===== src/rtl/flag_branch_unit_pkg.sv =====
// Shared definitions for the flag/branch unit: flag bit positions, branch
// condition codes, FSM state encoding and the condition evaluation rule.
package flag_branch_unit_pkg;

    // Bit positions inside the {v,n,z} flag vector
    localparam int FLAG_V = 2;
    localparam int FLAG_N = 1;
    localparam int FLAG_Z = 0;

    // Width of the flush down-counter (FLUSH_CYCLES is at most 7)
    localparam int CNT_W = 3;

    // Width of the saturating taken-branch counter
    localparam int TAKEN_W = 16;

    // Branch condition codes
    typedef enum logic [2:0] {
        COND_NE  = 3'b000,
        COND_EQ  = 3'b001,
        COND_GT  = 3'b010,
        COND_LT  = 3'b011,
        COND_GTE = 3'b100,
        COND_LTE = 3'b101,
        COND_OV  = 3'b110,
        COND_UNC = 3'b111
    } cond_e;

    // Redirect/flush sequencer states
    typedef enum logic [1:0] {
        ST_IDLE     = 2'd0,
        ST_REDIRECT = 2'd1,
        ST_FLUSH    = 2'd2
    } state_e;

    // Decides whether a condition code holds for the given flag values
    function automatic logic cond_true(input logic [2:0] cond,
                                       input logic v,
                                       input logic n,
                                       input logic z);
        logic res;
        res = 1'b0;
        case (cond_e'(cond))
            COND_NE:  res = !z;
            COND_EQ:  res = z;
            COND_GT:  res = !z && !n;
            COND_LT:  res = n;
            COND_GTE: res = z || !n;
            COND_LTE: res = n || z;
            COND_OV:  res = v;
            COND_UNC: res = 1'b1;
            default:  res = 1'b0;
        endcase
        return res;
    endfunction

endpackage


===== src/rtl/flag_branch_unit_if.sv =====
// Bus between the pipeline (execute flags, decode branch info, fetch
// redirect) and the flag/branch unit. The master side is the pipeline,
// the slave side is the flag/branch unit.
interface flag_branch_unit_if #(
    parameter int PC_W = 16
);
    logic            alu_v;
    logic            alu_n;
    logic            alu_z;
    logic [2:0]      flag_wr_en;
    logic            stall;
    logic            br_valid;
    logic [2:0]      br_cond;
    logic [PC_W-1:0] br_target;
    logic            redirect;
    logic [PC_W-1:0] redirect_pc;
    logic            flush;
    logic [2:0]      flags;
    logic [15:0]     taken_cnt;

    modport master (
        output alu_v, alu_n, alu_z, flag_wr_en, stall,
               br_valid, br_cond, br_target,
        input  redirect, redirect_pc, flush, flags, taken_cnt
    );

    modport slave (
        input  alu_v, alu_n, alu_z, flag_wr_en, stall,
               br_valid, br_cond, br_target,
        output redirect, redirect_pc, flush, flags, taken_cnt
    );
endinterface


===== src/rtl/flag_branch_unit_cond_eval.sv =====
// branch_cond_eval: purely combinational mapping of a condition code and
// the v/n/z flags to a taken decision. Also usable by decode for static
// prediction, so it is kept as its own module.
module branch_cond_eval
    import flag_branch_unit_pkg::*;
(
    input  logic [2:0] cond_i,
    input  logic       v_i,
    input  logic       n_i,
    input  logic       z_i,
    output logic       taken_o
);

    // Condition evaluation shared with the package helper
    always_comb begin
        taken_o = cond_true(cond_i, v_i, n_i, z_i);
    end

endmodule


===== src/rtl/flag_branch_unit.sv =====
// flag_branch_unit: V/N/Z flag register, branch condition check and a
// redirect/flush sequencer driving fetch.
// Build option: define FLAG_FWD_EN to let a branch see flag values being
// written in the same cycle (ALU bypass). Without it the branch sees only
// the registered flags and decode must leave one bubble after a flag setter.
// FLUSH_CYCLES must lie in 1..7.
module flag_branch_unit
    import flag_branch_unit_pkg::*;
#(
    parameter int PC_W         = 16,
    parameter int FLUSH_CYCLES = 2
) (
    input  logic               clk,
    input  logic               rst,
    flag_branch_unit_if.slave  bus
);

    localparam logic [CNT_W-1:0] FLUSH_LOAD = CNT_W'(FLUSH_CYCLES - 1);
    localparam logic [TAKEN_W-1:0] TAKEN_MAX = '1;

    logic [2:0]         alu_flags;
    logic [2:0]         flags_q, flags_d;
    logic [2:0]         eff_flags;
    logic               cond_taken;
    state_e             state_q, state_d;
    logic [CNT_W-1:0]   cnt_q, cnt_d;
    logic [PC_W-1:0]    pc_q, pc_d;
    logic [TAKEN_W-1:0] taken_cnt_q, taken_cnt_d;

    assign alu_flags = {bus.alu_v, bus.alu_n, bus.alu_z};

    // Per-bit flag load: each flag takes its ALU value when enabled and unstalled
    always_comb begin
        flags_d = flags_q;
        if (!bus.stall) begin
            for (int i = 0; i < 3; i++) begin
                if (bus.flag_wr_en[i]) begin
                    flags_d[i] = alu_flags[i];
                end
            end
        end
    end

    // Flags seen by the branch: bypassed ALU values or the register alone
    always_comb begin
        eff_flags = flags_q;
`ifdef FLAG_FWD_EN
        for (int i = 0; i < 3; i++) begin
            if (bus.flag_wr_en[i]) begin
                eff_flags[i] = alu_flags[i];
            end
        end
`endif
    end

    branch_cond_eval u_cond_eval (
        .cond_i  (bus.br_cond),
        .v_i     (eff_flags[FLAG_V]),
        .n_i     (eff_flags[FLAG_N]),
        .z_i     (eff_flags[FLAG_Z]),
        .taken_o (cond_taken)
    );

    // Sequencer next state: capture on a taken branch, then redirect and flush
    always_comb begin
        state_d     = state_q;
        cnt_d       = cnt_q;
        pc_d        = pc_q;
        taken_cnt_d = taken_cnt_q;
        if (!bus.stall) begin
            case (state_q)
                ST_IDLE: begin
                    if (bus.br_valid && cond_taken) begin
                        pc_d    = bus.br_target;
                        state_d = ST_REDIRECT;
                        if (taken_cnt_q != TAKEN_MAX) begin
                            taken_cnt_d = taken_cnt_q + 1'b1;
                        end
                    end
                end
                ST_REDIRECT: begin
                    cnt_d   = FLUSH_LOAD;
                    state_d = (FLUSH_LOAD != '0) ? ST_FLUSH : ST_IDLE;
                end
                ST_FLUSH: begin
                    cnt_d = cnt_q - 1'b1;
                    if (cnt_q <= CNT_W'(1)) begin
                        cnt_d   = '0;
                        state_d = ST_IDLE;
                    end
                end
                default: begin
                    state_d = ST_IDLE;
                    cnt_d   = '0;
                end
            endcase
        end
    end

    // Flag register with synchronous reset
    always_ff @(posedge clk) begin
        if (rst) begin
            flags_q <= '0;
        end else begin
            flags_q <= flags_d;
        end
    end

    // Sequencer, target and taken counter registers with synchronous reset
    always_ff @(posedge clk) begin
        if (rst) begin
            state_q     <= ST_IDLE;
            cnt_q       <= '0;
            pc_q        <= '0;
            taken_cnt_q <= '0;
        end else begin
            state_q     <= state_d;
            cnt_q       <= cnt_d;
            pc_q        <= pc_d;
            taken_cnt_q <= taken_cnt_d;
        end
    end

    // Moore outputs decoded from the registered state
    always_comb begin
        bus.redirect    = (state_q == ST_REDIRECT);
        bus.flush       = (state_q == ST_REDIRECT) || (state_q == ST_FLUSH);
        bus.redirect_pc = pc_q;
        bus.flags       = flags_q;
        bus.taken_cnt   = taken_cnt_q;
    end

endmodule

===== src/flat_wrapper.sv =====
// flat-port wrapper written by rule: the top's interface ports become plain ports
module flag_branch_unit_flat import flag_branch_unit_pkg::*;
#(
    parameter int PC_W         = 16,
    parameter int FLUSH_CYCLES = 2
)
  (clk, rst, bus_alu_v, bus_alu_n, bus_alu_z, bus_flag_wr_en, bus_stall, bus_br_valid, bus_br_cond, bus_br_target, bus_redirect, bus_redirect_pc, bus_flush, bus_flags, bus_taken_cnt);
  flag_branch_unit_if #(.PC_W(PC_W)) bus_i ();
  input  logic clk;
  input  logic rst;
  input wire logic [$bits(bus_i.alu_v)-1:0] bus_alu_v;
  input wire logic [$bits(bus_i.alu_n)-1:0] bus_alu_n;
  input wire logic [$bits(bus_i.alu_z)-1:0] bus_alu_z;
  input wire logic [$bits(bus_i.flag_wr_en)-1:0] bus_flag_wr_en;
  input wire logic [$bits(bus_i.stall)-1:0] bus_stall;
  input wire logic [$bits(bus_i.br_valid)-1:0] bus_br_valid;
  input wire logic [$bits(bus_i.br_cond)-1:0] bus_br_cond;
  input wire logic [$bits(bus_i.br_target)-1:0] bus_br_target;
  output wire logic [$bits(bus_i.redirect)-1:0] bus_redirect;
  output wire logic [$bits(bus_i.redirect_pc)-1:0] bus_redirect_pc;
  output wire logic [$bits(bus_i.flush)-1:0] bus_flush;
  output wire logic [$bits(bus_i.flags)-1:0] bus_flags;
  output wire logic [$bits(bus_i.taken_cnt)-1:0] bus_taken_cnt;
  assign bus_i.alu_v = bus_alu_v;
  assign bus_i.alu_n = bus_alu_n;
  assign bus_i.alu_z = bus_alu_z;
  assign bus_i.flag_wr_en = bus_flag_wr_en;
  assign bus_i.stall = bus_stall;
  assign bus_i.br_valid = bus_br_valid;
  assign bus_i.br_cond = bus_br_cond;
  assign bus_i.br_target = bus_br_target;
  assign bus_redirect = bus_i.redirect;
  assign bus_redirect_pc = bus_i.redirect_pc;
  assign bus_flush = bus_i.flush;
  assign bus_flags = bus_i.flags;
  assign bus_taken_cnt = bus_i.taken_cnt;
  flag_branch_unit #(.PC_W(PC_W), .FLUSH_CYCLES(FLUSH_CYCLES)) u_core (.clk(clk), .rst(rst), .bus(bus_i));
endmodule

===== config.mk =====
export PLATFORM = ihp-sg13g2
export DESIGN_NAME = flag_branch_unit_flat
export DESIGN_NICKNAME = d
export VERILOG_FILES = /design/src/rtl/flag_branch_unit_pkg.sv /design/src/rtl/flag_branch_unit_if.sv /design/src/rtl/flag_branch_unit_cond_eval.sv /design/src/rtl/flag_branch_unit.sv /design/src/flat_wrapper.sv
export SDC_FILE = /design/constraint.sdc
export NUM_CORES = 1
export LEC_CHECK = 0
export ABC_AREA = 1
export BUFFER_PORTS_ARGS = -buffer_cell sg13g2_buf_2
export CORE_MARGIN = 25
export CORE_UTILIZATION = 56
export CTS_CLUSTER_DIAMETER = 200
export DETAILED_ROUTE_END_ITERATION = 16
export PLACE_DENSITY = 0.95
export REMOVE_ABC_BUFFERS = 1
export SLEW_MARGIN = 10
export SYNTH_ARGS = -nofsm -noshare
export SYNTH_HDL_FRONTEND = slang
export SYNTH_HIERARCHICAL = 1
export SYNTH_SLANG_ARGS = --single-unit

===== constraint.sdc =====
create_clock -name clk -period 3.7 [get_ports clk]
set_input_delay 0.74 -clock clk [delete_from_list [all_inputs] [get_ports clk]]
set_output_delay 0.74 -clock clk [all_outputs]
set_load 0.05 [all_outputs]

==> impl_metrics.py, run 1 <==
metrics = {
    "drt": {
        "ant_nets": 0,
        "wl_metal4_um": 139,
        "wl_per_cell_um": 20.2,
        "avgViaCountPerCell": 5.12,
        "metal2Wirelength_um": 4490,
        "detail_route.first_pass.iterations": 4,
        "metal3_length_um": 2880,
        "wl_um": 7510,
        "initialDrtViolationCount": 134,
        "vias": 1899,
        "post-route-drc-count": 0,
    },
    "critical_path": {
        "regToRegStartpoint": "u_core/bus.taken_cnt[0]",
        "cp.arrival_ns": 2.09,
        "criticalPathCategory": "reg -> reg",
        "start_kind": "flip-flop",
        "worstPathRequired_ns": 3.80,
        "crit_fanout": 6,
        "cp-startpoint": "u_core/bus.taken_cnt[0]",
        "worstSetupEndpointType": "flip-flop",
    },
    "cts": {
        "h-tree-depth": 3,
        "clkTransAtPathRegs_ns": 0.04,
        "numCtsBuffers": 9,
        "worstSkewPairLatency_ns": 0.23,
        "clock-sinks": 40,
        "clock_path_buffers": 2,
        "cts_setup_buffers": 0,
        "cts_resized": 0,
        "postCtsHoldBufs": 0,
        "cts_root_buffer": "buf_4",
        "cts_tree": "built",
    },
    "logic_synthesis": {
        "ys_warn_count": 5,
        "synth_area_mm2": 0.00373,
        "yosysSeqAreaShare_pct": 52.6,
        "synth_area_leaders": "dfrbpq_1, a21oi_1, nand2_1",
        "synthDistinctLibCells": 27,
        "synth_top_area_share_pct": 52.6,
        "synth_cells": 253,
        "ys_ff_latch": 40,
        "synth_top_cell_by_area": "dfrbpq_1",
        "syn_avg_cell_area_um2": 14.7,
    },
    "timing": {
        "final_hold_viol_count": 0,
        "finalSetupTns_ns": 0,
        "fmax_ghz": 0.503,
        "hold_slack_ns": 0.287,
        "tightest_slew_ns": 0.266,
        "slew_headroom_pct": 89.4,
        "finalSetupViolCount": 0,
        "drv_fanout": 0,
        "drv_slew": 0,
        "fin_skew_ns": 0.00234,
        "post-route-min-period_ns": 1.99,
        "rsz0062_at_grt": "no",
        "min_period_over_period_pct": 53.7,
    },
    "finish": {
        "layout.nets": 402,
        "fill_cells": 312,
        "post_layout_nonfiller_instances": 371,
        "diodes": 0,
        "drive_gt1_share_pct": 24.8,
        "syn2layout_area_growth_pct": 27.2,
    },
    "global_routing": {
        "antenna_found_initial": 0,
        "track_usage_pct": 5.95,
        "grt_pass1_wl_um": 11500,
        "gr-total-overflow": 0,
        "grt_use_metal3_pct": 7.89,
        "top_usage_layer": "Metal2",
        "use_metal4_pct": 0,
        "use_metal2_pct": 17.0,
        "grt_pass1_vias": 1812,
        "grt_max_degree": 9,
    },
    "pwr": {
        "max-vdd-ir-drop_v": 0.00206,
        "total_power_mw": 0.887,
        "p_per_area_mw_per_mm2": 187,
        "p_leak_nw": 130,
    },
    "run_status": {
        "status": "complete, no violations",
    },
    "flow_run": {
        "drv_cap": 0,
    },
    "placed_design": {
        "place.gp.congestion": 0.547,
        "hpwlAfterDp_um": 6290,
        "post-place-cells": 362,
        "io_buffers": 65,
    },
    "die": {
        "die_h_um": 132,
        "core_area_mm2": 0.00644,
        "initial_utilization_pct": 57.9,
        "taps": 0,
        "rows": 21,
        "pin_count": 66,
        "die_w_um": 132,
        "dieArea_mm2": 0.0173,
    },
    "hold_path": {
        "hold_start": "u_core/cnt_q[2]",
        "hp-class": "reg -> reg",
    },
}
[report_power, final]
group	internal (mW)	total, mW	switching (mW)
Sequential	0.605	0.611	0.00613
Clock	0.0890	0.182	0.0931
Combinational	0.0291	0.0936	0.0645
Total	0.723	0.887	0.164
[kinds of logic after synthesis]
kind of cell	share of synthesized area, %
XOR/XNOR	1.56
buffers and inverters	9.74
AND/OR/NAND/NOR	20.9
flip-flops	52.6
AO/OA/AOI/OAI	15.0
other	0.195
[Yosys cell counts]
cell type	count
nor3_1	11
buf_2	1
a21o_1	1
a21oi_2	1
nor3_2	3
nor2_1	13
inv_4	1
nand2_2	8
a221oi_1	1
o21ai_1	18
tiehi	1
xnor2_1	4
nand3_1	9
buf_4	1
and3_1	1
nor2_2	2
buf_8	1
inv_2	3
and2_1	1
dfrbpq_1	40
nand2b_1	1
buf_1	6
nor2b_1	4
a21oi_1	39
nand2_1	37
nand4_1	1
inv_1	44
[layout make-up]
cell class / count / area (um2) / share of cell area [%]
inverter: 48 / 272 / 5.74
tie: 40 / 290 / 6.12
multi-input combinational: 155 / 1400 / 29.5
timing repair buffer: 79 / 691 / 14.6
clock buffer: 9 / 131 / 2.76
sequential: 40 / 1960 / 41.3
[critical path, stage by stage (launching register included)]
cell and delay [ns]:
dfrbpq_1 0.22, nand2_2 0.08, nor3_2 0.11, nand4_1 0.19, nor3_2 0.14, nand3_1 0.19, nor3_2 0.14, nand3_1 0.27
buf_1 0.17, buf_1 0.16, nand2_1 0.07, nand2_1 0.06, a21oi_1 0.07
[cell usage in the layout (no fill, tap or decap), types with 2 or more instances in the layout]
cell type	synthesis	routed
buf_2	1	65
inv_1	44	44
dfrbpq_1	40	40
tiehi	1	40
a21oi_1	39	39
nand2_1	37	37
o21ai_1	18	18
buf_1	6	14
nor2_1	13	13
nor3_1	11	11
buf_4	1	9
nand3_1	9	9
nand2_2	8	8
nor2b_1	4	4
xnor2_1	4	4
inv_2	3	3
nor3_2	3	3
nor2_2	2	2
[registers in the layout, summed over array words and instances (netlist names)]
signal	cells
u_core/bus.taken_cnt	16
u_core/bus.redirect_pc	16
u_core/cnt_q	3
u_core/bus.flags	3
u_core/state_q	2
[stage by stage]
| step | area (um2) | worst slack (ns) | util (%) |
|---|---|---|---|
| 2_1_floorplan | 3920 | 1.29 | - |
| 3_3_place_gp | 4610 | 1.79 | 71.6 |
| 3_5_place_dp | 4610 | 1.76 | 71.6 |
| 4_1_cts | 4740 | 1.73 | 73.6 |
| 5_1_grt | 4740 | 1.52 | 73.6 |
| 6_report | 4740 | 1.71 | 73.6 |
[per-layer routing]
layer,vias to the layer above,part of all wire (%)
Metal5,-,0
Metal2,825,60
Metal4,0,1.9
Metal3,40,38
Metal1,1034,-
[worst paths after layout]
path | depth (start not counted) | slack [ns] | to
hold reg to reg | 2 | 0.29 | u_core/cnt_q[2]
setup / recovery | 12 | 1.71 | u_core/bus.taken_cnt[6]
setup reg to reg | 12 | 1.71 | u_core/bus.taken_cnt[6]
hold / removal | 2 | 0.29 | u_core/cnt_q[2]
Power figures use the tool's default switching activity.
==> run 2: changes to the inputs <==
--- a/config.mk
+++ b/config.mk
@@ -8,10 +8,10 @@
 export ABC_AREA = 1
 export BUFFER_PORTS_ARGS = -buffer_cell sg13g2_buf_2
 export CORE_MARGIN = 25
-export CORE_UTILIZATION = 56
+export CORE_UTILIZATION = 47
 export CTS_CLUSTER_DIAMETER = 200
 export DETAILED_ROUTE_END_ITERATION = 16
-export PLACE_DENSITY = 0.95
+export PLACE_DENSITY = 0.86
 export REMOVE_ABC_BUFFERS = 1
 export SLEW_MARGIN = 10
 export SYNTH_ARGS = -nofsm -noshare
==> constraint.sdc (replaced) <==
create_clock -name clk -period 1.6 [get_ports clk]
set_input_delay 0.32 -clock clk [delete_from_list [all_inputs] [get_ports clk]]
set_output_delay 0.32 -clock clk [all_outputs]
set_load 0.05 [all_outputs]
==> impl_metrics.py, run 2 (synthesis results as in run 1) <==
metrics = {
    "hold_path": {
        "hp-class": "reg -> reg",
        "worstHoldPathCells": 2,
    },
    "pwr": {
        "max-vdd-ir-drop_v": 0.00727,
        "total_power_mw": 2.05,
        "p_per_area_mw_per_mm2": 424,
        "p_leak_nw": 195,
    },
    "placed_design": {
        "io_buffers": 65,
        "hpwlAfterDp_um": 6210,
        "post-place-cells": 364,
        "placed_cell_area_mm2": 0.00464,
        "place.gp.congestion": 0.512,
    },
    "timing": {
        "post-route-min-period_ns": 1.61,
        "finalSetupViolCount": 3,
        "tightest_slew_ns": 0.172,
        "drv_fanout": 0,
        "slew_headroom_pct": 93.1,
        "drv_slew": 0,
        "rsz0062_at_grt": "yes",
        "fmax_ghz": 0.621,
        "fin_skew_ns": 0.00428,
        "final_hold_viol_count": 0,
        "fin_ws_ns": -0.0111,
        "min_period_over_period_pct": 101,
    },
    "drt": {
        "wl_um": 7630,
        "wl_metal4_um": 199,
        "metal3_length_um": 2650,
        "post-route-drc-count": 0,
        "metal2Wirelength_um": 4780,
        "detail_route.first_pass.iterations": 4,
        "ant_nets": 0,
        "wl_per_cell_um": 20.2,
        "initialDrtViolationCount": 169,
        "avgViaCountPerCell": 4.98,
        "vias": 1879,
    },
    "run_status": {
        "violations": "negative setup slack",
        "status": "complete, but fails checks",
    },
    "finish": {
        "layout.nets": 408,
        "multiInputGateArea_mm2": 0.00142,
        "regArea_mm2": 0.00196,
        "drive_gt1_share_pct": 27.9,
        "syn2layout_area_growth_pct": 29.7,
        "fill_cells": 436,
        "diodes": 0,
        "stdcell_area_mm2": 0.00483,
        "fin_util_pct": 62.9,
        "final_common_cell": "buf_2",
        "post_layout_nonfiller_instances": 377,
        "layout_common_cells": "buf_2, inv_1, tiehi, a21oi_1, dfrbpq_1",
    },
    "cts": {
        "h-tree-depth": 3,
        "numCtsBuffers": 9,
        "worstSkewPairLatency_ns": 0.22,
        "clock_path_buffers": 2,
        "cts_tree": "built",
        "clock-sinks": 40,
        "cts_root_buffer": "buf_4",
        "postCtsHoldBufs": 0,
        "clkTransAtPathRegs_ns": 0.04,
    },
    "flow_run": {
        "drv_cap": 0,
    },
    "global_routing": {
        "gr-total-overflow": 0,
        "track_usage_pct": 5.36,
        "antenna_found_initial": 0,
        "grt_pass1_vias": 1792,
        "grt_max_degree": 9,
        "grt_pass1_wl_um": 11400,
    },
    "critical_path": {
        "reg2reg_setup_slack_ns": -0.01,
        "worstPathRequired_ns": 1.69,
        "cp.arrival_ns": 1.70,
        "criticalPathCategory": "reg -> reg",
        "crit_fanout": 5,
        "start_kind": "flip-flop",
        "reg2reg_depth": 11,
        "worstSetupEndpointType": "flip-flop",
    },
    "die": {
        "taps": 0,
        "die_h_um": 139,
        "rows": 23,
        "dieArea_mm2": 0.0193,
        "core_area_mm2": 0.00768,
        "initial_utilization_pct": 48.5,
        "die_w_um": 139,
        "pin_count": 66,
    },
}
==> run 2: changes by cell type in the layout (fill, tap and decap cells not counted), moves of 2 or more <==
cell	before	now
nand2_2	8	10
nand2_1	37	35
dfrbpq_2	0	2
dfrbpq_1	40	38
buf_4	9	11
buf_2	65	68
==> run 2: cell type report <==
type	instances	area share [%]
sequential	40	40.6
multi-input combinational	155	29.4
timing repair buffer	85	15.6
tie	40	6.01
inverter	48	5.67
clock buffer	9	2.70
==> run 2: power breakdown <==
part	switching, mW	total [mW]	internal (mW)
registers	0.0137	1.41	1.40
clock network	0.214	0.420	0.206
logic	0.148	0.217	0.0690
==> run 2: critical path, stage by stage, from the launching register on <==
cell and delay (ns):
dfrbpq_2 0.20, nand2_2 0.07, nor3_2 0.13, nand4_1 0.16
nor3_2 0.16, nand3_1 0.14, nor3_2 0.14, nand3_1 0.16
buf_2 0.12, nand2_2 0.06, nor2b_1 0.06, nor3_2 0.07
==> run 2: worst paths after layout <==
kind,from,to
worst max-delay path,u_core/bus.taken_cnt[1],u_core/bus.taken_cnt[13]
worst min-delay path,u_core/cnt_q[2],u_core/cnt_q[2]
worst max register to register,u_core/bus.taken_cnt[1],u_core/bus.taken_cnt[13]
worst min register to register,u_core/cnt_q[2],u_core/cnt_q[2]
==> run 2: timing repair <==
action                     in CTS  in global routing
gates resized for setup         0                 10
setup endpoints to repair       0                 16
setup buffers                   0                  4
==> run 2: per-stage QoR <==
stage | worst slack (ns) | hold slack [ns] | setup TNS (ns)
2_1_floorplan | -0.431 | 0.256 | -5.42
3_3_place_gp | 0.109 | 0.275 | 0
3_5_place_dp | 0.0548 | 0.270 | 0
4_1_cts | 0.0344 | 0.267 | 0
5_1_grt | -0.183 | 0.274 | -2.32
6_report | -0.0111 | 0.286 | -0.0221
==> run 2: layer usage <==
metal	GRT usage, %	part of all wire, %	up-vias
Metal3	7.01	35	40
Metal1	-	-	1047
Metal4	0	2.6	0
Metal2	15.4	63	792
Metal5	0	0	-
